===== src/rtl/ram_pkg.sv =====
// rtl/ram_pkg.sv - shared op encodings, controller states and width defaults for the RAM front end
package ram_pkg;

  localparam int AW_DEF = 4;
  localparam int DW_DEF = 8;

  localparam logic [1:0] OP_WR   = 2'b00;
  localparam logic [1:0] OP_RD   = 2'b01;
  localparam logic [1:0] OP_FILL = 2'b10;
  localparam logic [1:0] OP_CLR  = 2'b11;

  typedef enum logic [2:0] {
    ST_INIT,
    ST_IDLE,
    ST_RD_ISSUE,
    ST_RD_CAP,
    ST_RD_RESP,
    ST_FILL,
    ST_CLR
  } ctrl_state_t;

endpackage


===== src/rtl/ram_ctrl.sv =====
// rtl/ram_ctrl.sv - command front end for the single-port RAM: init sequencing, write/read/fill/clear
module ram_ctrl
  import ram_pkg::*;
#(
  parameter int AW          = AW_DEF,
  parameter int DW          = DW_DEF,
  parameter int INIT_CYCLES = 2
) (
  input  logic          clk,
  input  logic          rst,
  input  logic          cmd_valid,
  output logic          cmd_ready,
  input  logic [1:0]    cmd_op,
  input  logic [AW-1:0] cmd_addr,
  input  logic [DW-1:0] cmd_data,
  output logic          rsp_valid,
  input  logic          rsp_ready,
  output logic [DW-1:0] rsp_data,
  output logic          busy,
  output logic          ram_rst,
  output logic          ram_we,
  output logic [AW-1:0] ram_addr,
  output logic [DW-1:0] ram_din,
  input  logic [DW-1:0] ram_dout
);

  localparam int DEPTH = 2**AW;
  localparam logic [AW:0] INIT_LAST = (AW+1)'(INIT_CYCLES - 1);
  localparam logic [AW:0] FILL_LAST = (AW+1)'(DEPTH);

  ctrl_state_t   state_q, state_d;
  logic [AW:0]   cnt_q, cnt_d;       // INIT cycle count, then fill address
  logic          ram_rst_q, ram_rst_d;
  logic          ram_we_q, ram_we_d;
  logic [AW-1:0] ram_addr_q, ram_addr_d;
  logic [DW-1:0] ram_din_q, ram_din_d;
  logic          rsp_valid_q, rsp_valid_d;
  logic [DW-1:0] rsp_data_q, rsp_data_d;

  always_ff @(posedge clk or negedge rst) begin
    if (!rst) begin
      state_q     <= ST_INIT;
      cnt_q       <= '0;
      ram_rst_q   <= 1'b1;
      ram_we_q    <= 1'b0;
      ram_addr_q  <= '0;
      ram_din_q   <= '0;
      rsp_valid_q <= 1'b0;
      rsp_data_q  <= '0;
    end else begin
      state_q     <= state_d;
      cnt_q       <= cnt_d;
      ram_rst_q   <= ram_rst_d;
      ram_we_q    <= ram_we_d;
      ram_addr_q  <= ram_addr_d;
      ram_din_q   <= ram_din_d;
      rsp_valid_q <= rsp_valid_d;
      rsp_data_q  <= rsp_data_d;
    end
  end

  always_comb begin
    state_d     = state_q;
    cnt_d       = cnt_q;
    ram_rst_d   = 1'b0;
    ram_we_d    = 1'b0;
    ram_addr_d  = ram_addr_q;
    ram_din_d   = ram_din_q;
    rsp_valid_d = rsp_valid_q;
    rsp_data_d  = rsp_data_q;
    unique case (state_q)
      ST_INIT: begin
        if (cnt_q == INIT_LAST) begin
          state_d = ST_IDLE;
        end else begin
          cnt_d     = cnt_q + 1'b1;
          ram_rst_d = 1'b1;
        end
      end
      ST_IDLE: begin
        if (cmd_valid) begin
          unique case (cmd_op)
            OP_WR: begin
              ram_we_d   = 1'b1;
              ram_addr_d = cmd_addr;
              ram_din_d  = cmd_data;
            end
            OP_RD: begin
              ram_addr_d = cmd_addr;
              state_d    = ST_RD_ISSUE;
            end
            OP_FILL: begin
              ram_din_d = cmd_data;
              cnt_d     = '0;
              state_d   = ST_FILL;
            end
            default: begin
              ram_rst_d = 1'b1;
              state_d   = ST_CLR;
            end
          endcase
        end
      end
      ST_RD_ISSUE: state_d = ST_RD_CAP;
      // RAM output register now holds the addressed word
      ST_RD_CAP: begin
        rsp_data_d  = ram_dout;
        rsp_valid_d = 1'b1;
        state_d     = ST_RD_RESP;
      end
      ST_RD_RESP: begin
        if (rsp_ready) begin
          rsp_valid_d = 1'b0;
          state_d     = ST_IDLE;
        end
      end
      ST_FILL: begin
        if (cnt_q == FILL_LAST) begin
          state_d = ST_IDLE;
        end else begin
          ram_we_d   = 1'b1;
          ram_addr_d = cnt_q[AW-1:0];
          cnt_d      = cnt_q + 1'b1;
        end
      end
      ST_CLR:  state_d = ST_IDLE;
      default: state_d = ST_INIT;
    endcase
  end

  assign cmd_ready = (state_q == ST_IDLE);
  assign busy      = (state_q != ST_IDLE);
  assign ram_rst   = ram_rst_q;
  assign ram_we    = ram_we_q;
  assign ram_addr  = ram_addr_q;
  assign ram_din   = ram_din_q;
  assign rsp_valid = rsp_valid_q;
  assign rsp_data  = rsp_data_q;

endmodule


===== config.mk =====
export PLATFORM = ihp-sg13g2
export DESIGN_NAME = ram_ctrl
export DESIGN_NICKNAME = d
export VERILOG_FILES = /design/src/rtl/ram_pkg.sv /design/src/rtl/ram_ctrl.sv
export SDC_FILE = /design/constraint.sdc
export NUM_CORES = 1
export LEC_CHECK = 0
export ABC_AREA = 1
export BUFFER_PORTS_ARGS = -buffer_cell sg13g2_buf_2
export CAP_MARGIN = 20
export CORE_MARGIN = 18
export CORE_UTILIZATION = 50
export CTS_CLUSTER_DIAMETER = 100
export DETAILED_ROUTE_END_ITERATION = 8
export GPL_TIMING_DRIVEN = 1
export PLACE_DENSITY = 0.79
export SETUP_SLACK_MARGIN = 0.4
export SLEW_MARGIN = 20
export SYNTH_ARGS = -nofsm -noshare
export SYNTH_HDL_FRONTEND = slang
export SYNTH_SLANG_ARGS = --single-unit

===== constraint.sdc =====
create_clock -name clk -period 1.4 [get_ports clk]
set_clock_uncertainty 0.1 [all_clocks]
set_input_delay 0.28 -clock clk [delete_from_list [all_inputs] [get_ports clk]]
set_output_delay 0.28 -clock clk [all_outputs]
set_load 0.03 [all_outputs]

==> results of run 1 <==
[layout make-up]
type / count / area (sq um) / area share
Clock buffer: 15 / 174.2 / 0.04629
Clock inverter: 1 / 5.443 / 0.001446
Inverter: 12 / 74.39 / 0.01977
Multi-Input combinational cell: 114 / 1183 / 0.3144
Sequential cell: 31 / 1531 / 0.4069
Timing Repair Buffer: 82 / 794.7 / 0.2112
[layout by cell type, fill, tap and decap left out]
cell,count
mux2_1,16
nor3_1,5
a22oi_1,2
nor2b_1,1
o21ai_1,10
buf_8,4
nand2_2,11
buf_2,54
a21oi_2,3
inv_2,2
buf_4,14
nor2b_2,1
nor2_1,11
a21o_1,1
nand3_1,11
dfrbpq_2,7
nor2_2,11
buf_1,25
dfrbpq_1,24
inv_4,1
nor3_2,1
inv_1,10
nand2_1,28
nand2b_1,2
[power by group through the flow]
stage / logic (mW) / registers (mW) / clock network [mW]
after floorplan: 0.753 / 2.20 / 0
after global placement: 1.43 / 1.93 / 0
after detailed placement: 1.46 / 1.95 / 0
after CTS: 1.77 / 1.95 / 0.519
after global routing: 2.03 / 1.98 / 0.567
final: 1.87 / 1.95 / 0.501
[what timing repair did]
action,in CTS,in global routing
setup endpoints to repair,30,32
hold buffers,0,0
pin swaps,14,7
resized for setup,35,7
setup buffers,18,5
endpoints found under the hold margin,0,0
[flip-flops by register name, indices dropped and copies added, names as in the netlist]
register / flops
ram_din: 8
rsp_data: 8
cnt_q: 5
ram_addr: 4
state_q: 3
ram_rst: 1
ram_we: 1
rsp_valid: 1
[worst max-delay path by stage]
stage | slack, ps | start | cells after the start | end
floorplan | 390 | state_q[1]$_DFFE_PN0P_ | 7 | ram_din[0]$_DFFE_PN0P_
global route | 100 | state_q[1]$_DFFE_PN0P_ | 5 | busy
CTS | 240 | state_q[1]$_DFFE_PN0P_ | 4 | busy
global placement | 290 | state_q[0]$_DFFE_PN0P_ | 4 | cmd_ready
finish | 190 | state_q[1]$_DFFE_PN0P_ | 5 | busy
detailed placement | 220 | state_q[1]$_DFFE_PN0P_ | 8 | cnt_q[1]$_DFFE_PN0P_
[cells by family after synthesis]
kind of cell    Yosys count  synth area share
buf+inv                  16           0.04803
compound gates           16           0.05721
simple gates             82            0.2388
mux                      16            0.1053
flops                    31            0.5507
[per-layer routing]
metal | vias up | GRT usage | routed length (um) | share of wire
Metal2 | 648 | 0.1991 | 3318 | 0.53
Metal4 | 0 | 0.0003975 | 389 | 0.063
Metal5 | - | 0 | 0 | 0
Metal3 | 67 | 0.1061 | 2516 | 0.40
Metal1 | 735 | - | - | -
[through the flow]
step / power [mW] / utilization
2_1_floorplan: 2.949 / -
3_3_place_gp: 3.353 / 0.6087
3_5_place_dp: 3.406 / 0.6087
4_1_cts: 4.239 / 0.6972
5_1_grt: 4.570 / 0.7088
6_report: 4.322 / 0.7088
==> qor.csv, run 1 <==
metric;value;unit
synth_most_common_cell;nand2_1;
cts_root_buffer;buf_4;
min_path_cells;2;
num_vias;1450;
hold_ws;159.8;ps
setup_viol;0;
place_hpwl;4.335;mm
die_y;110.3;um
drtIter0Drc;154;
nFillCells;241;
report.final.slew_viol_count;0;
taps;0;
grt_pass1_wl;9.561;mm
synthTopCellsByArea;dfrbpq_1, mux2_1, nand2_1, nor2_1, nand3_1;
wl;6.224;mm
rsz0062_at_grt;true;
grt_pass1_vias;1422;
reg2reg_depth;11;
initial_utilization;0.5195;
ant_nets;0;
required;1020;ps
crit_fanout;3;
drv_cap;0;
rr_startpoint;state_q[1]$_DFFE_PN0P_;
swShare;0.3321;
power_density;1149;nW/um^2
dp.cells;216;
die_w;110.3;um
fin_area;3763;sq um
p_int;2.886;mW
globalRoute.totalOverflow;0;
num_rows;19;
die_area;12160;sq um
path_buf_inv;3;
end_kind;output pin;
clkSinkCount;31;
synth_largest_area_cell;dfrbpq_1;
dr.pass1.iters;4;
arrival;830;ps
synth_area;2758;sq um
cp_top_family;buffers and inverters;
numPortBuffers;50;
crit_chain;buf_2, nor2_2, buf_1, nand2_2, buf_8;
grt_start_max_net_pins;9;
wire_per_inst;24.41;um
nets;276;
gp_congestion;0.5006;
htreeDepth;3;
worst_pin_slew;223.2;ps
cp-start-kind;register;
synth_fp_nets;187;
yosysSeqAreaShare;0.5507;
drt-vias-per-instance;5.686;
core;5309;sq um
crit_type;reg -> out;
hold_end;rsp_data[4]$_DFFE_PN0P_;
synth_top_area_frac;0.5507;
drc_errors;0;
relSlewSlack;0.9110;
outcome;completed;
sequentialPowerShare;0.452;
combPwrFrac;0.432;
hold_class;in -> reg;
synth_common_cells;nand2_1, dfrbpq_1, nor2_1;
slowest_delay;190;ps
cts.path.max_buffers;2;
cts_tree;built;
hold_start;ram_dout[4];
reg2reg_to;cnt_q[1]$_DFFE_PN0P_;
p_clk_frac;0.116;
cp_slowest_cell;dfrbpq_2;
switchingPower;1.436;mW
drv_fanout;0;
path_clk_slew;40;ps
cts_buffers;9;
drive_above_1_share;0.4275;
power.leakage;127.2;nW
regToRegSetupSlack;200;ps
area_growth;36.45;%
syn_area_per_cell;17.13;sq um
fmax;826.1;MHz
fin_crit_sh;0.8646;
ys_seq_elements;31;
io_pins;51;
ys_warn_count;1;
antenna_found_initial;0;
clock_latency;220;ps
fin_crit;1210;ps
worst_slack;189.6;ps
post-place-ws;215.2;ps
fin_cells;255;
peakVddDrop;29550;uV
grt_usage;0.07326;
hold_viol;0;
placed_area;3231;sq um
insertedDiodeCount;0;
post_synth_num_cell_types;21;
syn_inst;161;
synth-main-ff-cell;dfrbpq_1;
tns;0;ps
Power figures use the tool's default switching activity.
==> run 2, diff against run 1 <==
--- a/config.mk
+++ b/config.mk
@@ -14,6 +14,7 @@
 export DETAILED_ROUTE_END_ITERATION = 8
 export GPL_TIMING_DRIVEN = 1
 export PLACE_DENSITY = 0.79
+export RECOVER_POWER = 25
 export SETUP_SLACK_MARGIN = 0.4
 export SLEW_MARGIN = 20
 export SYNTH_ARGS = -nofsm -noshare
==> qor.csv, run 2 (synthesized netlist as in run 1, its figures left out) <==
metric;value;unit;change
outcome;completed;;unchanged
grt_start_max_net_pins;9;;unchanged
path_clk_slew;40;ps;about the same
ant_nets;0;;unchanged
clock_latency;220;ps;about the same
antenna_found_initial;0;;unchanged
reg2reg_depth;11;;unchanged
clkSinkCount;31;;unchanged
worst_slack;189.8;ps;was 189.6 ps
hold_class;in -> reg;;unchanged
relSlewSlack;0.9109;;was 0.9110
report.final.slew_viol_count;0;;unchanged
crit_fanout;3;;unchanged
regArea;1531;sq um;unchanged
globalRoute.totalOverflow;0;;unchanged
core;5309;sq um;unchanged
hold_start;ram_dout[4];;unchanged
initial_utilization;0.5195;;unchanged
area_growth;36.38;%;was 36.45%
regToRegSetupSlack;200;ps;about the same
numPortBuffers;50;;unchanged
arrival;830;ps;about the same
power_density;1149;nW/um^2;about the same
cts_tree;built;;unchanged
min_path_cells;2;;unchanged
htreeDepth;3;;unchanged
fin_crit_sh;0.8644;;was 0.8646
cts.path.max_buffers;2;;unchanged
worst_pin_slew;223.4;ps;was 223.2 ps
grt_pass1_wl;9.561;mm;unchanged
drc_errors;0;;unchanged
layout_common_cells;buf_2, nand2_1, buf_1, dfrbpq_1, mux2_1;;unchanged
grt_pass1_vias;1422;;unchanged
drv_fanout;0;;unchanged
drive_above_1_share;0.4235;;was 0.4275
io_pins;51;;unchanged
cp-start-kind;register;;unchanged
nFillCells;242;;was 241
drt-vias-per-instance;5.706;;was 5.686
setup_viol;0;;unchanged
post-place-ws;215.2;ps;unchanged
end_kind;output pin;;unchanged
die_w;110.3;um;unchanged
power.leakage;127.2;nW;about the same
hold_end;rsp_data[4]$_DFFE_PN0P_;;unchanged
cts_root_buffer;buf_4;;unchanged
taps;0;;unchanged
num_vias;1455;;was 1,450
required;1020;ps;about the same
gp_congestion;0.5006;;unchanged
peakVddDrop;29520;uV;was 29,550 uV
nets;276;;unchanged
tns;0;ps;unchanged
final_common_cell;buf_2;;unchanged
place_hpwl;4.335;mm;unchanged
rsz0062_at_grt;true;;unchanged
grt_usage;0.07326;;unchanged
hold_ws;159.9;ps;was 159.8 ps
rr_startpoint;state_q[1]$_DFFE_PN0P_;;unchanged
drtIter0Drc;159;;was 154
fin_crit;1210;ps;about the same
wl;6.219;mm;was 6.224 mm
fmax;826.3;MHz;was 826.1 MHz
die_area;12160;sq um;unchanged
insertedDiodeCount;0;;unchanged
crit_type;reg -> out;;unchanged
cts_buffers;9;;unchanged
reg2reg_to;cnt_q[1]$_DFFE_PN0P_;;unchanged
multiInputGateArea;1183;sq um;unchanged
drv_cap;0;;unchanged
wire_per_inst;24.39;um;was 24.41 um
dr.pass1.iters;4;;unchanged
die_y;110.3;um;unchanged
hold_viol;0;;unchanged
ctsHoldBuffers;0;;unchanged
num_rows;19;;unchanged
[run 2: repair_timing]
action	in CTS	in global routing
gates resized for setup	35	7
endpoints found under the setup margin	30	32
setup buffers	18	5
pin swaps	14	7
[run 2: stage by stage]
| stage | utilization | std cells | total power [mW] | instance area [sq um] |
|---|---|---|---|---|
| 2_1_floorplan | - | 161 | 2.949 | 2774 |
| 3_3_place_gp | 0.6087 | 216 | 3.353 | 3231 |
| 3_5_place_dp | 0.6087 | 216 | 3.406 | 3231 |
| 4_1_cts | 0.6972 | 250 | 4.239 | 3701 |
| 5_1_grt | 0.7085 | 255 | 4.570 | 3761 |
| 6_report | 0.7085 | 255 | 4.323 | 3761 |
[run 2: worst max path at each step]
stage,startpoint,endpoint,slack (ps),cells after the start
after floorplan,state_q[1]$_DFFE_PN0P_,ram_din[0]$_DFFE_PN0P_,390,7
after global placement,state_q[0]$_DFFE_PN0P_,cmd_ready,290,4
after detailed placement,state_q[1]$_DFFE_PN0P_,cnt_q[1]$_DFFE_PN0P_,220,8
after CTS,state_q[1]$_DFFE_PN0P_,busy,240,4
after global routing,state_q[1]$_DFFE_PN0P_,busy,100,5
final,state_q[1]$_DFFE_PN0P_,busy,190,5
[run 2: layer usage]
metal   global-route usage  routed length, um  vias to the layer above
Metal1                   -                  -                      734
Metal2              0.1991               3317                      654
Metal3              0.1061               2524                       67
Metal4           0.0003975                378                        0
Metal5                   0                  0                        -
[run 2: cell type report]
class                      instances  share of cell area
sequential                        31              0.4071
timing repair buffer              82              0.2108
multi-input combinational        114              0.3145
clock inverter                     1            0.001447
inverter                          12             0.01978
clock buffer                      15             0.04631
[run 2: critical path: stages, from the launching register on]
cell and delay (ps):
dfrbpq_2 190, buf_2 80, nor2_2 70, buf_1 80, nand2_2 90, buf_8 110
[run 2: report_power, final]
| group | total, mW | switching, mW | internal, mW |
|---|---|---|---|
| clock network | 0.501 | 0.216 | 0.285 |
| registers | 1.95 | 0.171 | 1.78 |
| logic | 1.87 | 1.05 | 0.821 |
